## src/rtl/bcd_pkg.sv

```systemverilog
// bcd_pkg: shared seven-segment glyphs and display polarity constants
// Segment order is {g,f,e,d,c,b,a}; every glyph is active-low.
package bcd_pkg;
    localparam logic SEG_ON  = 1'b0;
    localparam logic SEG_OFF = 1'b1;
    localparam logic AN_ON   = 1'b0;
    localparam logic AN_OFF  = 1'b1;
    localparam logic [6:0] SEG_0     = 7'b1000000;
    localparam logic [6:0] SEG_1     = 7'b1111001;
    localparam logic [6:0] SEG_2     = 7'b0100100;
    localparam logic [6:0] SEG_3     = 7'b0110000;
    localparam logic [6:0] SEG_4     = 7'b0011001;
    localparam logic [6:0] SEG_5     = 7'b0010010;
    localparam logic [6:0] SEG_6     = 7'b0000010;
    localparam logic [6:0] SEG_7     = 7'b1111000;
    localparam logic [6:0] SEG_8     = 7'b0000000;
    localparam logic [6:0] SEG_9     = 7'b0010000;
    localparam logic [6:0] SEG_DASH  = 7'b0111111;
    localparam logic [6:0] SEG_BLANK = 7'b1111111;
endpackage

```

## src/rtl/bcd_to_seg.sv

```systemverilog
// bcd_to_seg: combinational BCD to active-low seven-segment decoder
// i_bcd : 4-bit code; 10..15 decode to a dash
// o_seg : active-low segments, o_seg[0]=a .. o_seg[6]=g
module bcd_to_seg
    import bcd_pkg::*;
(
    input  logic [3:0] i_bcd,
    output logic [6:0] o_seg
);
    always_comb begin
        case (i_bcd)
            4'd0:    o_seg = SEG_0;
            4'd1:    o_seg = SEG_1;
            4'd2:    o_seg = SEG_2;
            4'd3:    o_seg = SEG_3;
            4'd4:    o_seg = SEG_4;
            4'd5:    o_seg = SEG_5;
            4'd6:    o_seg = SEG_6;
            4'd7:    o_seg = SEG_7;
            4'd8:    o_seg = SEG_8;
            4'd9:    o_seg = SEG_9;
            default: o_seg = SEG_DASH;
        endcase
    end
endmodule

```

## src/rtl/bcd_seg_scan.sv

```systemverilog
// bcd_seg_scan: time-multiplexed seven-segment driver with per-frame snapshot
// clk, clr (async active-high) ; enable gates all state
// digits/dp_in : BCD nibbles and decimal points, captured once per frame
// blank_lz     : leading-zero blanking enable
// seg/dp/an    : registered active-low display drive ; frame : snapshot pulse
module bcd_seg_scan
    import bcd_pkg::*;
#(
    parameter int DIGITS   = 4,
    parameter int PRESCALE = 100000
) (
    input  logic                clk,
    input  logic                clr,
    input  logic                enable,
    input  logic [4*DIGITS-1:0] digits,
    input  logic [DIGITS-1:0]   dp_in,
    input  logic                blank_lz,
    output logic [6:0]          seg,
    output logic                dp,
    output logic [DIGITS-1:0]   an,
    output logic                frame
);
    localparam int PW = $clog2(PRESCALE);
    localparam int IW = $clog2(DIGITS);

    logic [PW-1:0]       r_pcnt;
    logic [IW-1:0]       r_idx;
    logic [4*DIGITS-1:0] r_snap;
    logic [DIGITS-1:0]   r_dp_snap;
    logic                r_primed;
    logic [6:0]          r_seg;
    logic                r_dp;
    logic [DIGITS-1:0]   r_an;
    logic                r_frame;

    logic                w_tick;
    logic                w_wrap;
    logic                w_load;
    logic [3:0]          w_nib;
    logic [6:0]          w_seg;
    logic [DIGITS-1:0]   w_lz;
    logic                w_blank;
    logic [DIGITS-1:0]   w_an;

    assign w_tick  = r_pcnt == PW'(PRESCALE - 1);
    assign w_wrap  = w_tick && r_idx == IW'(DIGITS - 1);
    assign w_load  = !r_primed || w_wrap;
    assign w_nib   = r_snap[{r_idx, 2'b00} +: 4];
    assign w_blank = blank_lz && r_idx != '0 && w_lz[r_idx];
    assign w_an    = ~(DIGITS'(1) << r_idx);

    // w_lz[k]: snapshot positions k and above are all zero
    always_comb begin
        logic w_run;
        w_run = 1'b1;
        w_lz  = '0;
        for (int k = DIGITS - 1; k >= 0; k--) begin
            w_run   = w_run && r_snap[4*k +: 4] == 4'd0;
            w_lz[k] = w_run;
        end
    end

    bcd_to_seg u_dec (
        .i_bcd (w_nib),
        .o_seg (w_seg)
    );

    // The priming edge only captures the snapshot; counting starts on the
    // next edge so position 0 gets its full PRESCALE cycles on screen.
    always_ff @(posedge clk or posedge clr) begin
        if (clr) begin
            r_pcnt    <= '0;
            r_idx     <= '0;
            r_snap    <= '0;
            r_dp_snap <= '0;
            r_primed  <= 1'b0;
            r_seg     <= SEG_BLANK;
            r_dp      <= SEG_OFF;
            r_an      <= {DIGITS{AN_OFF}};
            r_frame   <= 1'b0;
        end else begin
            r_frame <= enable && w_load;
            if (enable) begin
                r_primed <= 1'b1;
                if (w_load) begin
                    r_snap    <= digits;
                    r_dp_snap <= dp_in;
                end
                if (r_primed) begin
                    r_pcnt <= w_tick ? '0 : r_pcnt + 1'b1;
                    if (w_tick)
                        r_idx <= w_wrap ? '0 : r_idx + 1'b1;
                    r_seg <= w_blank ? SEG_BLANK : w_seg;
                    r_dp  <= (w_blank || !r_dp_snap[r_idx]) ? SEG_OFF : SEG_ON;
                    r_an  <= w_an;
                end
            end
        end
    end

    assign seg   = r_seg;
    assign dp    = r_dp;
    assign an    = r_an;
    assign frame = r_frame;
endmodule
```

## config.mk

```make
export PLATFORM = asap7
export DESIGN_NAME = bcd_seg_scan
export DESIGN_NICKNAME = d
export VERILOG_FILES = /design/src/rtl/bcd_pkg.sv /design/src/rtl/bcd_to_seg.sv /design/src/rtl/bcd_seg_scan.sv
export SDC_FILE = /design/constraint.sdc
export NUM_CORES = 1
export LEC_CHECK = 0
export ABC_AREA = 1
export BUFFER_PORTS_ARGS = -buffer_cell BUFx2_ASAP7_75t_R
export CORE_MARGIN = 1.5
export CORE_UTILIZATION = 50
export CORNER = BC
export DETAILED_ROUTE_END_ITERATION = 8
export PLACE_DENSITY = 0.71
export SLEW_MARGIN = 0
export SYNTH_ARGS = -nofsm -noshare
export SYNTH_HDL_FRONTEND = slang
export SYNTH_HIERARCHICAL = 1
export SYNTH_MINIMUM_KEEP_SIZE = 0
export SYNTH_SLANG_ARGS = --single-unit
export TNS_END_PERCENT = 50
```

## constraint.sdc

```tcl
# times in ps, capacitances in fF
create_clock -name clk -period 290 [get_ports clk]
set_clock_uncertainty 10 [all_clocks]
set_input_delay 0 -clock clk [delete_from_list [all_inputs] [get_ports clk]]
set_output_delay 0 -clock clk [all_outputs]
set_load 1 [all_outputs]
```

==> impl_results.md, run 1 <==
* Final setup fails at 0
* Nets at 550
* Class of the most critical setup path: reg -> reg
* Initial DRT Pass Iterations at 4
* Post-synthesis compound-gate area fraction at 14.02%
* Area share of xor/xnor cells in the synthesized design at 3.221%
* TritonCTS clock tree: built
* Ys Warns at 33
* CP max FO at 7
* Mapped Area at 55.23 um2
* TritonCTS Buffers at 5
* Most common cell after layout, fill and taps aside: BUFx2
* Diodes inserted at 0
* Die ar. at 182.5 um2
* Final HPWL DP at 684.8 um
* Pleak at 38.02 nW
* Hold crit path type: in -> reg
* IO Count at 37
* P per Cell Area at 8484 nW/um2
* Crit path DAT at 295 ps
* Max Cap Viol at 0
* FF+latch count, synth at 53
* Post-CTS Setup Bufs at 0
* Most frequent cells in the layout: BUFx2 (130), DFFASRHQNx1 (53), TIEHIx1 (53)
* Crit start category: flip-flop
* Simple logic cell fraction of the synthesized area at 37.09%
* Vias per inst at 5.949
* Pin count of the biggest net entering global routing at 35
* Drt initial violations at 66
* Max Root-Sink Buffers at 2
* Core footprint at 107.5 um2
* M3 routed wirelength at 485 um
* Row Count at 38
* Final core utilization at 63.17%
* VDD IR max at 4.100 mV
* Final slew viol count at 0
* RSZ-0062 raised after global routing: false
* CTS clk-pin slew, worst paths at 35 ps
* Setup WS post-layout at 14.98 ps
* Normalized max-slew margin at 55.30%
* Die height at 13.51 um
* Synth unique cells at 38
* Setup WS pre-CTS at 22.90 ps
* Post-Route Setup TNS at 0 ps
* Post-DRT Antenna Nets at 0
* Global-route wire length before repair at 1.637 mm
* Post-CTS Resized at 0
* WL M4 at 82 um
* Vias at 3581
* Top-area cell type share of the netlist area at 36.38%
* Final hold violation count at 0
* Total track usage at 6.748%
* Main combinational cell family by area after synthesis: simple AND/OR/NAND/NOR gates
* Root Driver: BUFx2
* Worst EP required at 310 ps
* Routed wire length at 961 um
* CP endpoint kind: flip-flop
* Worst-Margin Slew at 143.1 ps
* Htree depth at 2
* Post-synth top area cell: DFFASRHQNx1
* Share of post-route cells with drive strength above 1 at 43.54%
* Mapped Cells at 351
* Clock Latency Late Sink at 44 ps
* FMAX at 3636 MHz
* Avg Cell Area, Syn at 0.1573 um2
* RD Place Congestion at 0.5191
* Chip width at 13.51 um
* Gr ovfl total at 0
* Vias in the first global route at 3440
* Port buffer count at 36
* Routed wire length per instance at 1.596 um
* Period utilization at 94.83%
* Hold Buf Count CTS at 88
* Post-synthesis adder-cell area fraction at 0%
* Area Overhead vs Synth at 22.94%
* Status: completed
* Drc violations at 0
* Final min period at 275.0 ps
* Sequential cell area fraction in the yosys report at 36.38%
* Initial Utilization at 51.38%
* Ranking of synthesized cells by area: DFFASRHQNx1 (36%), NAND3x2 (12%), NAND2x2 (7.1%)
* Clk sinks at 53
* Wire length on M2 at 376 um
[worst paths after layout]
kind	from	endpoint	slack, ps	cells after the start
worst min-delay path	enable	r_primed	4	5
max in group asynchronous	clr	seg[1]	196	9
worst max register to register	r_idx[0]	seg[0]	15	11
worst max-delay path	r_idx[0]	seg[0]	15	11
min in group asynchronous	clr	an[2]	12	8
worst min register to register	seg[4]	seg[4]	30	1
[per-layer routing]
metal	vias up	global-route usage [%]	share of wire (%)
M7	-	0	0
M6	0	0	0
M5	0	1.438	1.7
M4	19	1.968	8.5
M3	157	13.53	50
M2	2007	15.98	39
M1	1398	-	-
[worst max-delay path, stage by stage, from the launching register on]
cell and delay, ps:
DFFASRHQNx1 60, INVx1 21, NOR2x1 24, AO22x1 27, AO221x1 30, INVx1 17, NAND2x1 14, OAI21x1 16
INVx3 10, NAND2x2 8, NOR2x1 10, AOI22x1 12
[sequential cells by signal, summed over array words and instances, names as in the netlist]
register   cells
dp             1
r_pcnt        17
r_idx          2
seg            7
an             4
frame          1
r_primed       1
r_dp_snap      4
r_snap        16
[cell usage after synthesis]
cell type	n
NOR2x1	37
OR4x1	3
AND4x1	3
INVx1	47
AO22x2	1
NOR3x2	1
AND5x1	1
DFFASRHQNx1	53
AND2x2	5
INVx3	4
AO21x1	10
XOR2x2	8
BUFx4f	2
AOI22x1	8
BUFx2	4
NAND2x1	20
OA211x2	1
OAI22x1	3
NAND3x2	23
NAND2x2	27
NOR2x2	7
OA21x2	2
BUFx12f	2
BUFx8	2
OR3x4	1
TIEHIx1	1
XNOR2x2	2
XNOR2x1	1
AO22x1	5
AOI21x1	3
INVx2	8
OAI21x1	26
AOI211x1	1
NAND3x1	4
NOR3x1	4
AND3x1	11
AO221x1	4
BUFx6f	6
[cell type report]
class	instances	area, um2
multi-input cells	222	30.01
well taps	76	2.216
fillers	515	39.58
tie cells	53	2.318
repair buffers	132	9.783
clock buffers	6	0.5978
flip-flops and latches	53	20.09
clock inverters	1	0.07290
inverters	59	2.814
[metrics by stage]
step | total power [mW] | std cells | hold slack (ps) | area (um2)
finish | 0.5761 | 602 | 3.701 | 67.90
global route | 0.5963 | 602 | 2.288 | 67.90
CTS | 0.5776 | 601 | 0.7497 | 67.83
detailed placement | 0.4304 | 506 | -4.255 | 60.74
global placement | 0.4287 | 506 | -4.297 | 60.74
floorplan | 0.4051 | 403 | -5.512 | 57.50
[power by group]
| part | leakage (nW) | switching [mW] | internal [mW] |
|---|---|---|---|
| Clock | 0.495 | 0.0885 | 0.0493 |
| Combinational | 31.7 | 0.104 | 0.0731 |
| Sequential | 5.87 | 0.0346 | 0.227 |
[cells by family (layout without fill, tap and decap cells)]
group / count (synthesis) / count (layout)
xor+xnor: 11 / 11
simple gates: 147 / 147
other cells: 1 / 53
flops: 53 / 53
compound gates: 64 / 64
buf+inv: 75 / 198
No activity file was read; power rests on OpenSTA's default activity.
==> inputs of run 2 (changes only) <==
--- a/config.mk
+++ b/config.mk
@@ -8,10 +8,9 @@
 export ABC_AREA = 1
 export BUFFER_PORTS_ARGS = -buffer_cell BUFx2_ASAP7_75t_R
 export CORE_MARGIN = 1.5
-export CORE_UTILIZATION = 50
+export CORE_UTILIZATION = 45
 export CORNER = BC
 export DETAILED_ROUTE_END_ITERATION = 8
-export PLACE_DENSITY = 0.71
 export SLEW_MARGIN = 0
 export SYNTH_ARGS = -nofsm -noshare
 export SYNTH_HDL_FRONTEND = slang
==> run 2 against run 1 <==
  * Global-route usage shrank 0.58 points
  * Via count down 1.5%
  * Power is 7.2% higher
  * Critical endpoint is now r_snap[8]
  * Highest routed layer unchanged
==> impl_results.md, run 2 (synthesized netlist as in run 1, its figures left out) <==
* Chip width at 14.08 um (was 13.51 um)
* Vias in the first global route at 3369 (was 3440)
* Net Sw Frac at 36.72% (was 39.38%)
* Post-DRT Antenna Nets at 0 (unchanged)
* Status: completed (unchanged)
* Die height at 14.08 um (was 13.51 um)
* Pin count of the biggest net entering global routing at 25 (was 35)
* Diodes inserted at 0 (unchanged)
* Htree depth at 2 (unchanged)
* Biggest register: r_pcnt (unchanged)
* Initial DRT Pass Iterations at 2 (was 4)
* Seq pwr share at 42.4% (was 45.4%)
* Worst-Margin Slew at 147.3 ps (was 143.1 ps)
* Nets at 545 (was 550)
* Number of fillers in the final layout at 638 (was 515)
* Top delay family on crit path: simple AND/OR/NAND/NOR gates (was compound AO/OA/AOI/OAI gates)
* CP max FO at 9 (was 7)
* Most common cell after layout, fill and taps aside: BUFx2 (unchanged)
* Hold_ws at 1.776 ps (was 3.701 ps)
* Class of the most critical setup path: reg -> reg (unchanged)
* Row Count at 40 (was 38)
* Final slew viol count at 0 (unchanged)
* Gr ovfl total at 0 (unchanged)
* Max reg flops at 17 (unchanged)
* Max Cap Viol at 0 (unchanged)
* Post-Route Setup TNS at 0 ps (unchanged)
* Port buffer count at 36 (unchanged)
* Initial Utilization at 46.42% (was 51.38%)
* Drt initial violations at 25 (was 66)
* FMAX at 3683 MHz (was 3636 MHz)
* CP cell instances: NAND3x2 -> NOR2x2 -> NAND3x2 -> OAI21x1 -> BUFx6f -> NAND3x2 -> BUFx2 -> NAND2x2 -> BUFx2 (was INVx1 -> NOR2x1 -> AO22x1 -> AO221x1 -> INVx1 -> NAND2x1 -> OAI21x1 -> INVx3 -> NAND2x2 -> NOR2x1 -> AOI22x1)
* Routed wire length at 955 um (was 961 um)
* Post-CTS Setup Bufs at 0 (unchanged)
* Pleak at 38.49 nW (was 38.02 nW)
* Worst EP required at 322 ps (was 310 ps)
* Area of the multi-input gates at 30.01 um2 (unchanged)
* Root Driver: BUFx4 (was BUFx2)
* VDD IR max at 7.272 mV (was 4.100 mV)
* Area Overhead vs Synth at 23.39% (was 22.94%)
* Final setup fails at 0 (unchanged)
* RSZ-0062 raised after global routing: false (unchanged)
* Die ar. at 198.2 um2 (was 182.5 um2)
* CTS clk-pin slew, worst paths at 23 ps (was 35 ps)
* Crit path DAT at 303 ps (was 295 ps)
* Crit-path max cell delay at 72 ps (was 60 ps)
* Hold crit path type: in -> async (was in -> reg)
* Number of stages on the worst setup path at 9 (was 11)
* Combinational power share at 28.3% (was 30.7%)
* Routed wire length per instance at 1.586 um (was 1.596 um)
* RD Place Congestion at 0.5348 (was 0.5191)
* Period utilization at 93.62% (was 94.83%)
* Normalized max-slew margin at 53.98% (was 55.30%)
* Crit start category: flip-flop (unchanged)
* Final HPWL DP at 704.5 um (was 684.8 um)
* Critical path's slowest cell: DFFASRHQNx1 (unchanged)
* Drc violations at 0 (unchanged)
* Total track usage at 6.169% (was 6.748%)
* Vias per inst at 5.860 (was 5.949)
* TritonCTS clock tree: built (unchanged)
* Core footprint at 119.0 um2 (was 107.5 um2)
* Post-CTS Resized at 0 (unchanged)
* Vias at 3528 (was 3581)
* R2r worst-path depth at 9 (was 11)
* Hold Buf Count CTS at 84 (was 88)
* Worst path bufs/invs at 3 (unchanged)
* P per Cell Area at 9066 nW/um2 (was 8484 nW/um2)
* Register area at 20.09 um2 (unchanged)
* Clock Latency Late Sink at 46 ps (was 44 ps)
* Final hold violation count at 0 (unchanged)
* Final min period at 271.5 ps (was 275.0 ps)
* Clk sinks at 53 (unchanged)
* Switching power at 0.2269 mW (about the same)
* Most frequent cells in the layout: BUFx2 (121), DFFASRHQNx1 (53), TIEHIx1 (53) (was BUFx2 (130), DFFASRHQNx1 (53), TIEHIx1 (53))
* Max Root-Sink Buffers at 2 (unchanged)
* TritonCTS Buffers at 5 (unchanged)
* Internal at 0.3909 mW (was 0.3492 mW)
* Global-route wire length before repair at 1.605 mm (was 1.637 mm)
* CP endpoint kind: flip-flop (unchanged)
* Most common cell type on the critical path: NAND3x2
* Share of post-route cells with drive strength above 1 at 43.10% (was 43.54%)
* Clk pwr share at 29.4% (was 23.9%)
* IO Count at 37 (unchanged)
-- run 2: metal layers --
layer	up-vias	wire, um	GRT usage [%]
M2	1970	402	14.41
M1	1390	-	-
M4	22	60	1.804
M3	146	467	12.25
M6	0	0	0
M7	-	0	0
M5	0	24	1.687
-- run 2: power by group through the flow --
stage	logic (mW)	registers [mW]	clock network [mW]
floorplan	0.141	0.265	0
global placement	0.161	0.268	0
CTS	0.175	0.262	0.185
global route	0.185	0.264	0.193
finish	0.175	0.262	0.181
detailed placement	0.163	0.268	0
-- run 2: final timing paths --
check,slack (ps),to,from
worst max-delay path,18,r_snap[8],r_pcnt[8]
worst min-delay path,2,r_pcnt[3],clr
worst max register to register,18,r_snap[8],r_pcnt[8]
worst min register to register,30,seg[2],seg[2]
max in group asynchronous,189,r_snap[11],clr
min in group clk,2,seg[4],blank_lz
-- run 2: tightest hold or removal path: stages --
cell and delay, ps:
BUFx2 10, BUFx2 12, BUFx2 12, INVx1 51
-- run 2: metrics by stage --
step / setup WS [ps] / cell area, um2 / total power [mW] / util (%) / cells
finish: 18.49 / 68.15 / 0.6178 / 57.28 / 602
detailed placement: 23.11 / 60.97 / 0.4306 / 51.25 / 510
floorplan: 38.33 / 57.50 / 0.4051 / - / 403
CTS: 20.16 / 68.15 / 0.6216 / 57.28 / 602
global placement: 29.10 / 60.97 / 0.4298 / 51.25 / 510
global route: 10.39 / 68.15 / 0.6409 / 57.28 / 602
-- run 2: layout make-up --
cell class	count	share of cell area, %
multi-input combinational	222	44.03
clock buffer	8	1.540
tap	80	3.423
sequential	53	29.48
tie	53	3.402
timing repair buffer	127	13.99
inverter	59	4.129
==> inputs of run 3 (changes only) <==
--- a/config.mk
+++ b/config.mk
@@ -11,6 +11,7 @@
 export CORE_UTILIZATION = 45
 export CORNER = BC
 export DETAILED_ROUTE_END_ITERATION = 8
+export PLACE_DENSITY = 0.67
 export SLEW_MARGIN = 0
 export SYNTH_ARGS = -nofsm -noshare
 export SYNTH_HDL_FRONTEND = slang
==> constraint.sdc (replaced) <==
# times in ps, capacitances in fF
create_clock -name clk -period 220 [get_ports clk]
set_clock_uncertainty 10 [all_clocks]
set_input_delay 0 -clock clk [delete_from_list [all_inputs] [get_ports clk]]
set_output_delay 0 -clock clk [all_outputs]
set_load 1 [all_outputs]
==> run 3 against run 2 <==
  * The flow now finishes with violations (setup timing)
  * First-iteration DRC count increased by 92%
  * Final area increased by 6.0%
  * Worst hold slack improved by 6.5 ps
  * Global-route usage increased by 0.72 points
  * Sequential cell count unchanged
  * Wire length increased by 9.9%
  * Power increased by 38%
  * Critical endpoint is now seg[0]
  * Largest power group unchanged
==> impl_results.md, run 3 (synthesized netlist as in run 1, its figures left out) <==
* Status: finished, violations left (was completed)
* Failing checks: setup timing
* TritonCTS clock tree: built (unchanged)
* Pin count of the biggest net entering global routing at 54 (was 25)
* Area Overhead vs Synth at 30.78% (was 23.39%)
* Max reg flops at 17 (unchanged)
* Crit start category: flip-flop (unchanged)
* Max Root-Sink Buffers at 2 (unchanged)
* Crit path DAT at 249 ps (was 303 ps)
* RSZ-0062 raised after global routing: true (was false)
* Final slew viol count at 0 (unchanged)
* Diodes inserted at 0 (unchanged)
* Final total power at 0.8513 mW (was 0.6178 mW)
* Chip width at 14.08 um (unchanged)
* Gr ovfl total at 0 (unchanged)
* Clock Latency Late Sink at 45 ps (was 46 ps)
* VDD IR max at 8.808 mV (was 7.272 mV)
* Period utilization at 102.8% (was 93.62%)
* Wire length on M2 at 402 um (unchanged)
* Final min period at 226.2 ps (was 271.5 ps)
* Htree depth at 2 (unchanged)
* Vias in the first global route at 3726 (was 3369)
* Biggest register: r_pcnt (unchanged)
* Hold crit path type: in -> async (unchanged)
* Final HPWL DP at 732.2 um (was 704.5 um)
* Max Cap Viol at 0 (unchanged)
* CP endpoint kind: flip-flop (unchanged)
* Pleak at 42.18 nW (was 38.49 nW)
* Critical path's slowest cell: DFFASRHQNx1 (unchanged)
* Worst EP required at 243 ps (was 322 ps)
* Routed wire length at 1.050 mm (was 955 um)
* Setup WS post-layout at -6.163 ps (was 18.49 ps)
* Placed Area at 63.82 um2 (was 60.97 um2)
* Non-Filler Instances at 638 (was 602)
* WL M4 at 77 um (was 60 um)
* RD Place Congestion at 0.5326 (was 0.5348)
* Post-Route Setup TNS at -12.44 ps (was 0 ps)
* Root Driver: BUFx4 (unchanged)
* CP max FO at 7 (was 9)
* Initial DRT Pass Iterations at 3 (was 2)
* Inst Count DP at 538 (was 510)
* Design Area, Final at 72.23 um2 (was 68.15 um2)
* CP cell instances: BUFx3 -> NOR2x2 -> AO22x1 -> AO221x2 -> OR3x4 -> NAND2x2 -> NOR2x1 -> AOI22x1 (was NAND3x2 -> NOR2x2 -> NAND3x2 -> OAI21x1 -> BUFx6f -> NAND3x2 -> BUFx2 -> NAND2x2 -> BUFx2)
* Die ar. at 198.2 um2 (unchanged)
* Routed wire length per instance at 1.646 um (was 1.586 um)
* CTS clk-pin slew, worst paths at 21 ps (was 23 ps)
* TritonCTS Buffers at 5 (unchanged)
* Core footprint at 119.0 um2 (unchanged)
* Total track usage at 6.890% (was 6.169%)
* IO Count at 37 (unchanged)
* Final hold violation count at 0 (unchanged)
* Global-route wire length before repair at 1.792 mm (was 1.605 mm)
* P per Cell Area at 11790 nW/um2 (was 9066 nW/um2)
* Number of fillers in the final layout at 582 (was 638)
* Initial Utilization at 46.42% (unchanged)
* Drt initial violations at 48 (was 25)
* Vias per inst at 5.904 (was 5.860)
* Most frequent cells in the layout: BUFx2 (124), DFFASRHQNx1 (53), TIEHIx1 (53) (was BUFx2 (121), DFFASRHQNx1 (53), TIEHIx1 (53))
* Nets at 581 (was 545)
* Post-DRT Antenna Nets at 0 (unchanged)
* Worst-Margin Slew at 153.2 ps (was 147.3 ps)
* Most common cell after layout, fill and taps aside: BUFx2 (unchanged)
* Crit-path max cell delay at 48 ps (was 72 ps)
* Row Count at 40 (unchanged)
* Drc violations at 0 (unchanged)
* Die height at 14.08 um (unchanged)
* FMAX at 4422 MHz (was 3683 MHz)
* Class of the most critical setup path: reg -> reg (unchanged)
* Final setup fails at 4 (was 0)
* Vias at 3767 (was 3528)
* M3 routed wirelength at 539 um (was 467 um)
* Clk sinks at 53 (unchanged)
* Normalized max-slew margin at 52.12% (was 53.98%)
* Share of post-route cells with drive strength above 1 at 49.28% (was 43.10%)
* Port buffer count at 36 (unchanged)
-- run 3: cell count changes in the layout (fill, tap and decap cells not counted), sizes merged --
cell	previous run	this run
BUF	135	171
-- run 3: final timing paths --
| path | from | end | slack [ps] | cells past startpoint |
|---|---|---|---|---|
| setup / recovery | r_idx[0] | seg[0] | -6 | 8 |
| hold / removal | clr | r_pcnt[2] | 8 | 7 |
| setup reg to reg | r_idx[0] | seg[0] | -6 | 8 |
| hold reg to reg | seg[2] | seg[2] | 30 | 1 |
| max in group asynchronous | clr | an[3] | 138 | 7 |
| min in group clk | dp_in[1] | r_dp_snap[1] | 9 | 7 |
-- run 3: worst max-delay path: cells and delay by family, from the launching register on --
| kind | cells | cell delay (ps) |
|---|---|---|
| flip-flops | 1 | 48 |
| AND/OR/NAND/NOR | 4 | 68 |
| buffers and inverters | 1 | 19 |
| AO/OA/AOI/OAI | 3 | 68 |
-- run 3: where the power goes --
| part | internal [mW] | switching (mW) |
|---|---|---|
| clock | 0.126 | 0.114 |
| combinational | 0.121 | 0.156 |
| sequential | 0.299 | 0.0352 |
-- run 3: metrics by stage --
step	worst slack (ps)	hold WS (ps)	utilization, %
3_5_place_dp	-16.48	10.70	53.64
4_1_cts	-5.020	2.059	60.36
3_3_place_gp	-12.12	10.30	53.64
6_report	-6.163	8.325	60.71
2_1_floorplan	-13.59	-5.512	-
5_1_grt	-10.41	8.542	60.71
-- run 3: area by class of cell --
type	count	area [um2]	area share, %
Clock buffer	8	1.094	1.514
Inverter	59	2.887	3.997
Multi-Input combinational cell	222	30.53	42.27
Sequential cell	53	20.09	27.82
Tap cell	80	2.333	3.230
Tie cell	53	2.318	3.210
Timing Repair Buffer	163	12.98	17.97
-- run 3: layer usage --
| metal | vias up | share of wire, % | GRT usage (%) |
|---|---|---|---|
| M1 | 1462 | - | - |
| M2 | 2094 | 38 | 15.98 |
| M3 | 183 | 51 | 13.90 |
| M4 | 28 | 7.3 | 1.804 |
| M5 | 0 | 2.9 | 1.934 |
| M6 | 0 | 0 | 0 |
| M7 | - | 0 | 0 |
-- run 3: what timing repair did --
action,in CTS,in global routing
gates resized for setup,7,4
endpoints found under the setup margin,7,9
hold endpoints to repair,88,3
hold buffers,87,1
pin swaps,8,12
setup buffers,2,2
